[src/rtl/mem_rr_arbiter.sv]
// Round-robin arbiter sharing one port of the dual-port memory among NREQ
// requesters, with a tagged two-stage read-return pipeline.
module mem_rr_arbiter #(
  parameter int WIDTH = 8,
  parameter int ADDR  = 3,
  parameter int NREQ  = 4
) (
  input  logic                                      i_clk,
  input  logic                                      i_rst_n,
  input  logic [NREQ-1:0]                           i_req,
  input  logic [NREQ-1:0]                           i_we,
  input  logic [NREQ*ADDR-1:0]                      i_addr,
  input  logic [NREQ*WIDTH-1:0]                     i_wdata,
  input  logic                                      i_hold,
  output logic [NREQ-1:0]                           o_gnt,
  output logic                                      o_mem_en,
  output logic                                      o_mem_we,
  output logic [ADDR-1:0]                           o_mem_addr,
  output logic [WIDTH-1:0]                          o_mem_din,
  input  logic [WIDTH-1:0]                          i_mem_dout,
  output logic                                      o_rvalid,
  output logic [WIDTH-1:0]                          o_rdata,
  output logic [((NREQ > 1) ? $clog2(NREQ) : 1)-1:0] o_rid
);

  localparam int IDW = (NREQ > 1) ? $clog2(NREQ) : 1;

  logic [IDW-1:0]   ptr_q, ptr_d;
  logic             s1Valid_q, s1Valid_d;
  logic [IDW-1:0]   s1Id_q, s1Id_d;
  logic             s2Valid_q, s2Valid_d;
  logic [IDW-1:0]   s2Id_q, s2Id_d;
  logic             memEn_q, memEn_d;
  logic             memWe_q, memWe_d;
  logic [ADDR-1:0]  memAddr_q, memAddr_d;
  logic [WIDTH-1:0] memDin_q, memDin_d;
  logic             rvalid_q, rvalid_d;
  logic [WIDTH-1:0] rdata_q, rdata_d;
  logic [IDW-1:0]   rid_q, rid_d;

  logic [IDW-1:0]   win;
  logic             anyReq;
  logic             grantEn;
  logic [IDW:0]     scanIdx;
  logic [IDW:0]     ptrInc;
  logic [NREQ-1:0]  oneHot;

  // Scan from ptr upward with wrap-around; the first requester found wins.
  always_comb begin
    win     = ptr_q;
    anyReq  = 1'b0;
    scanIdx = '0;
    for (int i = 0; i < NREQ; i++) begin
      scanIdx = {1'b0, ptr_q} + (IDW+1)'(i);
      if (scanIdx >= (IDW+1)'(NREQ)) scanIdx = scanIdx - (IDW+1)'(NREQ);
      if (!anyReq && i_req[scanIdx[IDW-1:0]]) begin
        anyReq = 1'b1;
        win    = scanIdx[IDW-1:0];
      end
    end
  end

  assign grantEn = i_rst_n & ~i_hold & anyReq;
  assign oneHot  = {{(NREQ-1){1'b0}}, 1'b1};
  assign o_gnt   = grantEn ? (oneHot << win) : '0;

  always_comb begin
    ptr_d     = ptr_q;
    ptrInc    = {1'b0, win} + 1'b1;
    memEn_d   = grantEn;
    memWe_d   = grantEn & i_we[win];
    memAddr_d = memAddr_q;
    memDin_d  = memDin_q;
    if (grantEn) begin
      ptr_d     = (ptrInc == (IDW+1)'(NREQ)) ? '0 : ptrInc[IDW-1:0];
      memAddr_d = i_addr[win*ADDR +: ADDR];
      memDin_d  = i_wdata[win*WIDTH +: WIDTH];
    end
    // Reads carry their requester id down the pipe to tag the returning data.
    s1Valid_d = grantEn & ~i_we[win];
    s1Id_d    = win;
    s2Valid_d = s1Valid_q;
    s2Id_d    = s1Id_q;
    rvalid_d  = s2Valid_q;
    rdata_d   = s2Valid_q ? i_mem_dout : rdata_q;
    rid_d     = s2Valid_q ? s2Id_q : rid_q;
  end

  always_ff @(posedge i_clk) begin
    if (!i_rst_n) begin
      ptr_q     <= '0;
      s1Valid_q <= 1'b0;
      s1Id_q    <= '0;
      s2Valid_q <= 1'b0;
      s2Id_q    <= '0;
      memEn_q   <= 1'b0;
      memWe_q   <= 1'b0;
      memAddr_q <= '0;
      memDin_q  <= '0;
      rvalid_q  <= 1'b0;
      rdata_q   <= '0;
      rid_q     <= '0;
    end else begin
      ptr_q     <= ptr_d;
      s1Valid_q <= s1Valid_d;
      s1Id_q    <= s1Id_d;
      s2Valid_q <= s2Valid_d;
      s2Id_q    <= s2Id_d;
      memEn_q   <= memEn_d;
      memWe_q   <= memWe_d;
      memAddr_q <= memAddr_d;
      memDin_q  <= memDin_d;
      rvalid_q  <= rvalid_d;
      rdata_q   <= rdata_d;
      rid_q     <= rid_d;
    end
  end

  assign o_mem_en   = memEn_q;
  assign o_mem_we   = memWe_q;
  assign o_mem_addr = memAddr_q;
  assign o_mem_din  = memDin_q;
  assign o_rvalid   = rvalid_q;
  assign o_rdata    = rdata_q;
  assign o_rid      = rid_q;

endmodule
[config.mk]
export PLATFORM = ihp-sg13g2
export DESIGN_NAME = mem_rr_arbiter
export DESIGN_NICKNAME = d
export VERILOG_FILES = /design/src/rtl/mem_rr_arbiter.sv
export SDC_FILE = /design/constraint.sdc
export NUM_CORES = 1
export LEC_CHECK = 0
export CAP_MARGIN = 20
export CORE_ASPECT_RATIO = 0.9
export CORE_UTILIZATION = 66
export CTS_BUF_LIST = sg13g2_buf_16
export DETAILED_ROUTE_END_ITERATION = 8
export DONT_BUFFER_PORTS = 1
export PLACE_DENSITY_LB_ADDON = 0.3
export SYNTH_ARGS = -nofsm -noshare
export SYNTH_HDL_FRONTEND = slang
export SYNTH_SLANG_ARGS = --single-unit
export TNS_END_PERCENT = 20
[constraint.sdc]
create_clock -name i_clk -period 4.2 [get_ports i_clk]
set_clock_uncertainty 0.15 [all_clocks]
set_input_delay 1.05 -clock i_clk [delete_from_list [all_inputs] [get_ports i_clk]]
set_output_delay 1.05 -clock i_clk [all_outputs]
set_load 0.02 [all_outputs]
# Word-level counts from Yosys, hierarchy flattened
# Index checks and enable logic that the tools add are counted.
dict set report totals {
  in_bits 63
  out_inout_bits 28
  word_cells 70
  register_bits 32
}
dict set report classes {
  multipliers 1
  bitwise 6
  mux 24
  magnitude_cmp 9
  eq_ne 1
  n_reduce_logical 6
  shifts 3
  addsub 8
}
# cell count
set ops {}
lappend ops {{$shiftx A32 B6 Y8} 1}
lappend ops {{$mux W2} 9}
lappend ops {{$lt A2 B3 Y1 const B} 5}
lappend ops {{$shiftx A12 B5 Y3} 1}
lappend ops {{$bmux W1 S2} 5}
lappend ops {{$ge A3 B3 Y1 const B} 3}
lappend ops {{$mux W1} 9}
lappend ops {{$sub A2 B1 Y2 const B} 4}
lappend ops {{$add A2 B1 Y3 const B} 2}
lappend ops {{$add A2 B2 Y3 const B} 2}
lappend ops {{$and A1 B1 Y1} 4}
lappend ops {{$mul A2 B2 Y4 const B} 1}
lappend ops {{$mux W4} 1}
lappend ops {{$shl A1 B2 Y4 const A} 1}
lappend ops {{$eq A3 B3 Y1 const B} 1}
lappend ops {{$ge A2 B3 Y1 const B} 1}
lappend ops {{$logic_and A1 B1 Y1} 3}
lappend ops {{$logic_not A1 Y1} 3}
lappend ops {{$not A1 Y1} 2}

# Depth between registers and ports, before layout
# Gate-level depths: netlist of run 1.
dict set report depth {
  ltp_word 18
  depth_mapped 7
  mapped_depth_nobuf 5
}

# Least setup slack after synthesis of run 1
# No wires, ideal clock.
dict set report synth_timing {
  kind {input to output}
  start {in i_req[2]}
  end {out o_gnt[1]}
  t_arrival_ns 1.777
  cell_stages 6
  setup_slack_ns 1.223
  n_path_buf 2
  path_cell_list {nor2b_1 > o21ai_1 > nand3_1 > buf_1 > buf_2 > nor3_1}
}
dict set report synth_between {
  elab_chain_len 14
  elab_cells_between_ends 25
}
# element line_no
set synth_rtl {}
lappend synth_rtl {{start, declared} 10} ;# input logic [NREQ-1:0] i_req,
lappend synth_rtl {{$bmux W1 S2} 56} ;# if (!anyReq && i_req[scanIdx[IDW-1:0]]) begin
lappend synth_rtl {{$mux W1 (implied by the code)} 56}
lappend synth_rtl {{$mux W1} 56}
lappend synth_rtl {{$logic_not A1 Y1} 56}
lappend synth_rtl {{$logic_and A1 B1 Y1} 56}
lappend synth_rtl {{$mux W1} 56}
lappend synth_rtl {{$logic_not A1 Y1} 56}
lappend synth_rtl {{$logic_and A1 B1 Y1} 56}
lappend synth_rtl {{$mux W1} 56}
lappend synth_rtl {{$logic_not A1 Y1} 56}
lappend synth_rtl {{$logic_and A1 B1 Y1} 56}
lappend synth_rtl {{$mux W2 or $mux W1 (tied branches)} 56}
lappend synth_rtl {{$shl A1 B2 Y4 or $and A1 B1 Y1 (tied branches)} {65, 63}}
lappend synth_rtl {{$mux W4 *} 65} ;# assign o_gnt = grantEn ? (oneHot << win) : '0;
lappend synth_rtl {{end, declared} 15} ;# output logic [NREQ-1:0] o_gnt,
# Mark *: on every way between the ends. The rest lies on a longest branch, timed or not. The select of a mux whose other input is x is not followed.

# Worst setup path in the final report of run 1
dict set report layout_timing {
  start {in i_req[2]}
  end {out o_gnt[0]}
}
# Same word-level chain as after synthesis.

==> out/qor.txt, run 1 <==
worst vdd rail ir drop: 1.84 mV
CP peak stage delay: 0.32 ns
first-pass GRT wire length: 10,900 um
antenna violations before repair: 0
Logic pwr share: 0.095
clock-pin slew of the registers on the worst-case setup and hold paths: 0.02 ns
WL/cell: 32.2 um
row cnt: 17
crit path buf inv count: 1
TritonCTS clock tree: built
Worst slew margin: 0.851
Sequential Area: 1570 um2
post-cts sizing count: 0
GPL Wtd Cong: 0.633
Worst Hold Class: flop to flop
die width: 108 um
DRC Markers: 0
Overall Power: 0.000971 W
die area: 11,000 um2
Post-CTS Setup Bufs: 0
top_reg_cell synth: dfrbpq_1
nets: 287
grt ovf: 0
Synth Register Bits: 32
WHS Endpoint: rvalid_d$_SDFF_PN0_
Final Hold Fails: 0
reg2reg start: ptr_q[0]$_SDFFE_PN0P_
CTS Sinks: 32
initial drt markers: 104
DP Cell Count: 213
Post-Syn Area per Cell: 17.4 um2
r2r setup slk: 2.47 ns
Flop pwr share: 0.479
# IOs: 91
final setup fails: 0
YS warnings: 1
LEAKAGE: 86.1 nW
vias: 1,419
Starting Density: 0.684
Slew @ Worst Pin: 0.373 ns
worst-case reg-to-reg path depth: 7
critical path's top delay family: simple AND/OR/NAND/NOR gates
CP max FO: 8
PwrDens: 258 nW/um2
slowest CP cell: nor3_1
sequential share of the synthesized area: 0.489
hold-critical path depth: 1
Post-Layout Cell Count: 222
Worst setup EP type: primary output
fmax: 0.315 GHz
clk root buf: buf_16
RSZ-0062 raised after global routing: false
Die Y: 101 um
footprint of the multi-input gates: 1330 um2
Mapped Area: 3210 um2
Internal Pwr Total: 0.000794 W
hold path startpoint: s1Valid_q$_SDFF_PN0_
WP data arrival: 1.97 ns
library cells used by synthesis: 27
worst path cell trace: nor2b_1 > o21ai_1 > and3_1 > buf_1 > nor3_1
first drt pass iteration count: 4
largest net degree at the start of global routing: 31
minimum clock period: 3.17 ns
fraction of layout cells with a size suffix above 1: 0.0450
vias in the first global route: 1,441
gr usage total: 0.0922
cts hold-fix bufs: 0
layout filler cell count: 179
buffers added on ports: 0
max-fanout violation count: 0
status: finished clean
NetSw: 0.000176 W
clk buf depth: 2
max-slew violations: 0
Crit path required time: 3.00 ns
worst-skew pair later-pin latency: 0.16 ns
Crit Reg-Reg Endpoint: o_mem_addr[1]$_SDFFE_PN0P_
antenna viol nets, final: 0
tap cells: 0
Total Wirelength: 7140 um
clock power share: 0.426
area of the core: 4690 um2
CTS Buf Count: 9
Ant. Diodes: 0
Avg Vias per Cell: 6.39
cells after synthesis: 184
H-tree depth: 3
Final HPWL DP: 5560 um
Synth-to-Final Area Change: 17.3%
Setup crit start kind: input pin
Crit Path Class: input pin to primary output
maxcap violations: 0
Sw Share: 0.182
final period utilization: 0.756
Setup TNS: 0 ns
==> layout make-up <==
cell class	count	area share
Clock buffer	9	0.109
Inverter	24	0.0347
Multi-Input combinational cell	113	0.355
Sequential cell	32	0.417
Tie cell	32	0.0618
Timing Repair Buffer	12	0.0232
==> worst register-to-register path, stage by stage, from the launching register on <==
cell      delay (ns)
dfrbpq_1        0.20
nand2b_1        0.11
a21o_1          0.12
and3_1          0.25
buf_1           0.21
buf_1           0.20
mux2_1          0.20
a221oi_1        0.15
==> sequential cells by signal, summed over array words and instances, names as in the netlist, 2 cells and up <==
| register | flops |
|---|---|
| o_rid | 2 |
| o_rdata | 8 |
| s1Id_q | 2 |
| s2Id_q | 2 |
| ptr_q | 2 |
| o_mem_din | 8 |
| o_mem_addr | 3 |
==> power groups by stage <==
stage	sequential (W)	combinational [W]	clock, W
after CTS	0.000466	0.0000898	0.000417
after global routing	0.000467	0.000101	0.000429
final	0.000465	0.0000924	0.000413
after floorplan	0.000463	0.0000871	0
after global placement	0.000467	0.0000836	0
after detailed placement	0.000468	0.0000886	0
==> how the worst max path moves through the flow <==
stage	from	endpoint	slack (ns)	depth (start not counted)
6_report	i_req[2]	o_gnt[0]	1.03	5
5_1_grt	i_req[2]	o_gnt[0]	0.94	5
4_1_cts	i_req[0]	o_gnt[3]	1.05	5
3_5_place_dp	i_req[0]	o_gnt[3]	1.06	5
3_3_place_gp	i_req[2]	o_gnt[3]	1.10	5
2_1_floorplan	i_req[2]	o_gnt[1]	1.22	6
==> metal layers <==
layer | vias up | wire length (um) | track usage | share of wire
Metal4 | 0 | 152 | 0 | 0.021
Metal5 | - | 0 | 0 | 0
Metal2 | 680 | 4090 | 0.265 | 0.57
Metal1 | 709 | - | - | -
Metal3 | 30 | 2900 | 0.123 | 0.41
==> cells in the final DEF (no fill, tap or decap), types with 2 or more instances in the layout <==
cell,n
a21oi_1,35
dfrbpq_1,32
tiehi,32
inv_1,24
mux2_1,21
and2_1,18
buf_1,12
a221oi_1,11
buf_16,9
o21ai_1,4
nor2_1,3
a21o_1,3
nand2b_1,3
nor2b_1,2
nand3_1,2
nor3_1,2
and3_1,2
==> cell usage after synthesis (2+ instances only) <==
cell type,number,share of area
inv_1,24,0.041
dfrbpq_1,32,0.49
nand3_1,2,0.0057
nor2b_1,2,0.0057
buf_2,2,0.0057
buf_1,9,0.020
nor3_1,2,0.0057
nand2b_1,3,0.0085
a21oi_1,35,0.099
and2_1,18,0.051
mux2_1,21,0.12
o21ai_1,4,0.011
a21o_1,3,0.012
a221oi_1,11,0.050
nor2_1,3,0.0068
and3_1,2,0.0079
==> cells by family (layout without fill, tap and decap cells) <==
group | count (synthesis) | in the layout | synth area share
compound gates | 53 | 53 | 0.172
buf+inv | 38 | 45 | 0.0928
simple gates | 37 | 37 | 0.109
flops | 32 | 32 | 0.489
mux | 22 | 22 | 0.131
other cells | 1 | 32 | 0.00226
xor+xnor | 1 | 1 | 0.00453
==> per-stage QoR <==
| stage | instance area [um2] | util | hold slack [ns] | setup WS, ns |
|---|---|---|---|---|
| 5_1_grt | 3760 | 0.802 | 0.111 | 0.943 |
| 3_3_place_gp | 3350 | 0.715 | 0.0999 | 1.10 |
| 6_report | 3760 | 0.802 | 0.105 | 1.03 |
| 2_1_floorplan | 3430 | - | 0.0990 | 1.22 |
| 4_1_cts | 3760 | 0.802 | 0.106 | 1.05 |
| 3_5_place_dp | 3350 | 0.715 | 0.100 | 1.06 |
(Power assumes the default switching activity.)
==> run 2: changes to the inputs <==
--- a/config.mk
+++ b/config.mk
@@ -7,7 +7,7 @@
 export LEC_CHECK = 0
 export CAP_MARGIN = 20
 export CORE_ASPECT_RATIO = 0.9
-export CORE_UTILIZATION = 66
+export CORE_UTILIZATION = 62
 export CTS_BUF_LIST = sg13g2_buf_16
 export DETAILED_ROUTE_END_ITERATION = 8
 export DONT_BUFFER_PORTS = 1
==> constraint.sdc (replaced) <==
create_clock -name i_clk -period 3.2 [get_ports i_clk]
set_clock_uncertainty 0.15 [all_clocks]
set_input_delay 0.8 -clock i_clk [delete_from_list [all_inputs] [get_ports i_clk]]
set_output_delay 0.8 -clock i_clk [all_outputs]
set_load 0.02 [all_outputs]
==> out/qor.txt, run 2 (synthesized netlist as in run 1, its figures left out) <==
worst vdd rail ir drop: 2.40 mV (was 1.84 mV)
Setup crit start kind: input pin (unchanged)
Total Wirelength: 7490 um (was 7140 um)
die area: 11,400 um2 (was 11,000 um2)
first drt pass iteration count: 4 (unchanged)
Die Y: 103 um (was 101 um)
final setup fails: 0 (unchanged)
minimum clock period: 2.71 ns
worst path cell trace: nor2b_1 > o21ai_1 > and3_1 > buf_1 > and3_1 (was nor2b_1 > o21ai_1 > and3_1 > buf_1 > nor3_1)
Sw Share: 0.187 (was 0.182)
maxcap violations: 0 (unchanged)
Logic pwr share: 0.097 (was 0.095)
Starting Density: 0.662 (was 0.684)
vias: 1,432 (was 1,419)
slowest CP cell: and3_1 (was nor3_1)
Final Hold Fails: 0 (unchanged)
most common cell after layout, fill and taps aside: a21oi_1 (unchanged)
Synth-to-Final Area Change: 17.5% (was 17.3%)
NetSw: 0.000240 W (was 0.000176 W)
Final Cell Area: 3770 um2 (was 3760 um2)
area of the core: 4840 um2 (was 4690 um2)
LEAKAGE: 92.6 nW (was 86.1 nW)
largest net degree at the start of global routing: 31 (unchanged)
buffers added on ports: 0 (unchanged)
Ant. Diodes: 0 (unchanged)
Avg Vias per Cell: 6.42 (was 6.39)
clock power share: 0.428 (was 0.426)
Setup TNS: 0 ns (unchanged)
max-fanout violation count: 0 (unchanged)
Internal Pwr Total: 0.00104 W (was 0.000794 W)
Post-CTS Setup Bufs: 0 (unchanged)
clock-pin slew of the registers on the worst-case setup and hold paths: 0.02 ns (about the same)
fraction of layout cells with a size suffix above 1: 0.0493 (was 0.0450)
CP most frequent cell: and3_1
vias in the first global route: 1,482 (was 1,441)
status: finished clean (unchanged)
CTS Sinks: 32 (unchanged)
Crit path required time: 2.25 ns (was 3.00 ns)
worst-skew pair later-pin latency: 0.16 ns (about the same)
CP max FO: 8 (unchanged)
antenna viol nets, final: 0 (unchanged)
RSZ-0062 raised after global routing: false (unchanged)
GPL Wtd Cong: 0.608 (was 0.633)
WP data arrival: 1.76 ns (was 1.97 ns)
Worst slew margin: 0.862 (was 0.851)
most frequent cells in the layout: a21oi_1 (35), dfrbpq_1 (32), tiehi (32) (unchanged)
Flop pwr share: 0.476 (was 0.479)
WL/cell: 33.6 um (was 32.2 um)
max-slew violations: 0 (unchanged)
cts hold-fix bufs: 0 (unchanged)
gr usage total: 0.0945 (was 0.0922)
PwrDens: 341 nW/um2 (was 258 nW/um2)
layout filler cell count: 206 (was 179)
antenna violations before repair: 0 (unchanged)
grt ovf: 0 (unchanged)
Worst setup EP type: primary output (unchanged)
Final HPWL DP: 5670 um (was 5560 um)
H-tree depth: 3 (unchanged)
die width: 111 um (was 108 um)
Placed Area: 3360 um2 (was 3350 um2)
CTS Buf Count: 9 (unchanged)
WHS Endpoint: s2Id_q[1]$_SDFF_PN0_ (was rvalid_d$_SDFF_PN0_)
DRC Markers: 0 (unchanged)
initial drt markers: 161 (was 104)
hold path startpoint: s1Id_q[1]$_SDFF_PN0_ (was s1Valid_q$_SDFF_PN0_)
Slew @ Worst Pin: 0.346 ns (was 0.373 ns)
row cnt: 17 (unchanged)
first-pass GRT wire length: 11,300 um (was 10,900 um)
CP peak stage delay: 0.27 ns (was 0.32 ns)
post-cts sizing count: 0 (unchanged)
fmax: 0.369 GHz
r2r setup slk: 1.49 ns (was 2.47 ns)
Crit Path Class: input pin to primary output (unchanged)
reg2reg start: ptr_q[0]$_SDFFE_PN0P_ (unchanged)
Crit Reg-Reg Endpoint: o_mem_din[5]$_SDFFE_PN0P_ (was o_mem_addr[1]$_SDFFE_PN0P_)
clk root buf: buf_16 (unchanged)
tap cells: 0 (unchanged)
# IOs: 91 (unchanged)
hold-critical path depth: 1 (unchanged)
TritonCTS clock tree: built (unchanged)
worst-case reg-to-reg path depth: 7 (unchanged)
Worst Hold Class: flop to flop (unchanged)
clk buf depth: 2 (unchanged)
final period utilization: 0.846
nets: 288 (was 287)
run 2: cell types whose count changed in the layout (fill, tap and decap cells not counted), sizes merged:
cell / previous run / this run
buf: 21 / 22
run 2: power by group through the flow:
| stage | Combinational (W) | Clock [W] | Sequential, W |
|---|---|---|---|
| after floorplan | 0.000114 | 0 | 0.000607 |
| after global placement | 0.000112 | 0 | 0.000613 |
| after detailed placement | 0.000118 | 0 | 0.000614 |
| after CTS | 0.000122 | 0.000553 | 0.000611 |
| after global routing | 0.000137 | 0.000574 | 0.000613 |
| final | 0.000124 | 0.000549 | 0.000611 |
run 2: final cells by class:
class                   count  area [um2]  share of cell area
clock buffers               9         408               0.108
tie cells                  32         232              0.0616
repair buffers             13        96.2              0.0255
multi-input cells         113        1330               0.354
inverters                  24         131              0.0347
flip-flops and latches     32        1570               0.416
run 2: routing by layer:
metal / vias to the layer above / routed length (um) / part of all wire / global-route usage
Metal1: 709 / - / - / -
Metal2: 661 / 4150 / 0.55 / 0.257
Metal3: 58 / 2900 / 0.39 / 0.128
Metal4: 4 / 404 / 0.054 / 0.0126
Metal5: - / 30 / 0.0040 / 0
run 2: worst max-delay path, delay by kind of cell:
family	cells	cell delay [ns]
AO/OA/AOI/OAI	1	0.15
buffers and inverters	1	0.23
AND/OR/NAND/NOR	3	0.57
run 2: how the worst max path moves through the flow:
stage	slack, ns	endpoint	cells after the start	start
after floorplan	0.72	o_gnt[1]	6	i_req[2]
after global routing	0.44	o_gnt[3]	5	i_req[2]
final	0.49	o_gnt[3]	5	i_req[2]
after CTS	0.53	o_gnt[3]	5	i_req[0]
after detailed placement	0.52	o_gnt[3]	5	i_req[0]
after global placement	0.59	o_gnt[3]	5	i_req[2]
run 2: stage by stage:
step	total power, W	utilization	hold WS [ns]	instances	setup WS (ns)
after detailed placement	0.000733	0.694	0.102	214	0.524
after global routing	0.00132	0.778	0.116	223	0.437
final	0.00128	0.778	0.103	223	0.492
after floorplan	0.000721	-	0.0990	215	0.723
after CTS	0.00129	0.778	0.107	223	0.525
after global placement	0.000725	0.694	0.100	214	0.590
==> run 3: changes to the inputs <==
--- a/config.mk
+++ b/config.mk
@@ -5,6 +5,7 @@
 export SDC_FILE = /design/constraint.sdc
 export NUM_CORES = 1
 export LEC_CHECK = 0
+export ABC_AREA = 1
 export CAP_MARGIN = 20
 export CORE_ASPECT_RATIO = 0.9
 export CORE_UTILIZATION = 62
==> constraint.sdc (replaced) <==
create_clock -name i_clk -period 2.7 [get_ports i_clk]
set_clock_uncertainty 0.15 [all_clocks]
set_input_delay 0.675 -clock i_clk [delete_from_list [all_inputs] [get_ports i_clk]]
set_output_delay 0.675 -clock i_clk [all_outputs]
set_load 0.02 [all_outputs]
==> out/qor.txt, run 3 <==
layout filler cell count: 243 (was 206)
antenna violations before repair: 0 (unchanged)
WL/cell: 23.6 um (was 33.6 um)
Avg Vias per Cell: 5.36 (was 6.42)
vias: 1,721 (was 1,432)
Overall Power: 0.00207 W (was 0.00128 W)
initial drt markers: 79 (was 161)
vias in the first global route: 1,788 (was 1,482)
row cnt: 18 (was 17)
Slew @ Worst Pin: 0.265 ns (was 0.346 ns)
top-area cell type share of the netlist area: 0.433 (was 0.489)
GPL Wtd Cong: 0.594 (was 0.608)
Crit Path Class: input pin to primary output (unchanged)
max-slew violations: 0 (unchanged)
Worst Hold Class: flop to flop (unchanged)
status: finished clean (unchanged)
top_reg_cell synth: dfrbpq_1 (unchanged)
PwrDens: 492 nW/um2 (was 341 nW/um2)
CP max FO: 6 (was 8)
post-cts sizing count: 0 (unchanged)
Mapped Area: 3620 um2 (was 3210 um2)
hold-critical path depth: 2 (was 1)
crit path buf inv count: 2 (was 1)
Synth Register Bits: 32 (unchanged)
clock-pin slew of the registers on the worst-case setup and hold paths: 0.02 ns (about the same)
TritonCTS clock tree: built (unchanged)
slowest CP cell: buf_2 (was and3_1)
Commonest cells post-synth: nand2_1 (101), nand3_1 (38), dfrbpq_1 (32) (was a21oi_1 (35), dfrbpq_1 (32), inv_1 (24))
LEAKAGE: 104 nW (was 92.6 nW)
top cells by area, synth: dfrbpq_1 (43%), nand2_1 (20%), nand3_1 (9.5%), nand2_2 (3.9%), a21oi_1 (3.5%) (was dfrbpq_1 (49%), mux2_1 (12%), a21oi_1 (9.9%), and2_1 (5.1%), a221oi_1 (5.0%))
Post-CTS Setup Bufs: 0 (unchanged)
cts hold-fix bufs: 0 (unchanged)
Post-Syn Area per Cell: 13.2 um2 (was 17.4 um2)
most frequent cells in the layout: nand2_1 (101), nand3_1 (38), dfrbpq_1 (32), tiehi (32), inv_1 (21) (was a21oi_1 (35), dfrbpq_1 (32), tiehi (32))
CP most frequent cell: nand2_1 (was and3_1)
critical path depth: 13 (was 5)
Final Hold Fails: 0 (unchanged)
die width: 116 um (was 111 um)
clk buf depth: 2 (unchanged)
antenna viol nets, final: 0 (unchanged)
RSZ-0062 raised after global routing: false (unchanged)
final setup fails: 0 (unchanged)
Crit path required time: 1.88 ns (was 2.25 ns)
maxcap violations: 0 (unchanged)
worst-case reg-to-reg path depth: 19 (was 7)
Worst slew margin: 0.894 (was 0.862)
leading area contributor after synthesis: dfrbpq_1 (unchanged)
critical path's top delay family: simple AND/OR/NAND/NOR gates (unchanged)
Total Wirelength: 7560 um (was 7490 um)
area of the core: 5450 um2 (was 4840 um2)
Final HPWL DP: 6010 um (was 5670 um)
Sequential Area: 1570 um2 (unchanged)
Setup crit start kind: input pin (unchanged)
Starting Density: 0.664 (was 0.662)
Die Y: 107 um (was 103 um)
final period utilization: 0.934
CP peak stage delay: 0.13 ns (was 0.27 ns)
first drt pass iteration count: 4 (unchanged)
WP data arrival: 1.70 ns (was 1.76 ns)
most common cell after layout, fill and taps aside: nand2_1 (was a21oi_1)
cells after synthesis: 274 (was 184)
first-pass GRT wire length: 11,700 um (was 11,300 um)
Setup TNS: 0 ns (unchanged)
die area: 12,400 um2 (was 11,400 um2)
worst vdd rail ir drop: 5.39 mV (was 2.40 mV)
CTS Buf Count: 9 (unchanged)
fraction of layout cells with a size suffix above 1: 0.103 (was 0.0493)
gr usage total: 0.0873 (was 0.0945)
grt ovf: 0 (unchanged)
Synth-to-Final Area Change: 16.3% (was 17.5%)
Ant. Diodes: 0 (unchanged)
# IOs: 91 (unchanged)
DRC Markers: 0 (unchanged)
nets: 386 (was 288)
H-tree depth: 3 (unchanged)
max-fanout violation count: 0 (unchanged)
minimum clock period: 2.52 ns
worst-skew pair later-pin latency: 0.16 ns (about the same)
Worst setup EP type: primary output (unchanged)
buffers added on ports: 0 (unchanged)
fmax: 0.397 GHz
clk root buf: buf_16 (unchanged)
largest net degree at the start of global routing: 25 (was 31)
worst path cell trace: nand2_1 > nand2_1 > nand2_1 > nand2_1 > nor2_2 > nand3_1 > nand2_1 > nand2_2 > nand2_2 > buf_2 > nand2_2 > nor2_1 > buf_2 (was nor2b_1 > o21ai_1 > and3_1 > buf_1 > and3_1)
library cells used by synthesis: 21 (was 27)
YS warnings: 1 (unchanged)
tap cells: 0 (unchanged)
CTS Sinks: 32 (unchanged)
footprint of the multi-input gates: 1710 um2 (was 1330 um2)
most frequent cell after synthesis: nand2_1 (was a21oi_1)
sequential share of the synthesized area: 0.433 (was 0.489)
-- run 3: changes by cell type after synthesis, moves of 4 or more --
cell	change
nor2_1	+7
mux2_1	-21
o21ai_1	+8
nor3_1	+4
nand2_1	+101
and2_1	-18
nand2_2	+12
a221oi_1	-11
a21oi_1	-21
nor2_2	+6
nand3_1	+36
-- run 3: layout make-up --
cell class / instances / area share
inverters: 23 / 0.0341
multi-input cells: 205 / 0.406
repair buffers: 20 / 0.0353
clock buffers: 9 / 0.0970
tie cells: 32 / 0.0552
flip-flops and latches: 32 / 0.372
-- run 3: worst paths after layout --
check	slack, ns	from	endpoint
setup / recovery	0.18	i_req[1]	o_gnt[0]
hold / removal	0.11	s1Id_q[0]$_SDFF_PN0_	s2Id_q[0]$_SDFF_PN0_
setup reg to reg	0.61	ptr_q[0]$_SDFFE_PN0P_	o_mem_addr[0]$_SDFFE_PN0P_
hold reg to reg	0.11	s1Id_q[0]$_SDFF_PN0_	s2Id_q[0]$_SDFF_PN0_
-- run 3: layer usage --
layer,track usage,routed length (um),up-vias
Metal1,-,-,957
Metal4,0,190,0
Metal2,0.249,4400,727
Metal5,0,0,-
Metal3,0.122,2970,37
-- run 3: worst reg2reg max path, delay by kind of cell (launching register included) --
family	cells	stage delay, ns
simple gates	15	1.02
buf+inv	4	0.61
flops	1	0.18
-- run 3: power by group --
part | internal [W] | switching [W] | total [W]
logic | 0.000190 | 0.000357 | 0.000547
clock network | 0.000482 | 0.000159 | 0.000642
registers | 0.000792 | 0.0000919 | 0.000884
-- run 3: through the flow --
| step | hold WS, ns | utilization | std cells | setup slack (ns) | area, um2 |
|---|---|---|---|---|---|
| floorplan | 0.0912 | - | 305 | 0.102 | 3840 |
| global placement | 0.0946 | 0.696 | 312 | 0.206 | 3800 |
| detailed placement | 0.0964 | 0.696 | 312 | 0.166 | 3800 |
| CTS | 0.110 | 0.771 | 321 | 0.131 | 4200 |
| global route | 0.121 | 0.772 | 321 | 0.0512 | 4210 |
| finish | 0.109 | 0.772 | 321 | 0.178 | 4210 |
-- run 3: cells by family after synthesis --
group,synth area share
and+or+nand+nor,0.398
buffers and inverters,0.0937
other,0.00201
DFF,0.433
AOI/OAI and AO/OA,0.0652
xor gates and xnor gates,0.00802
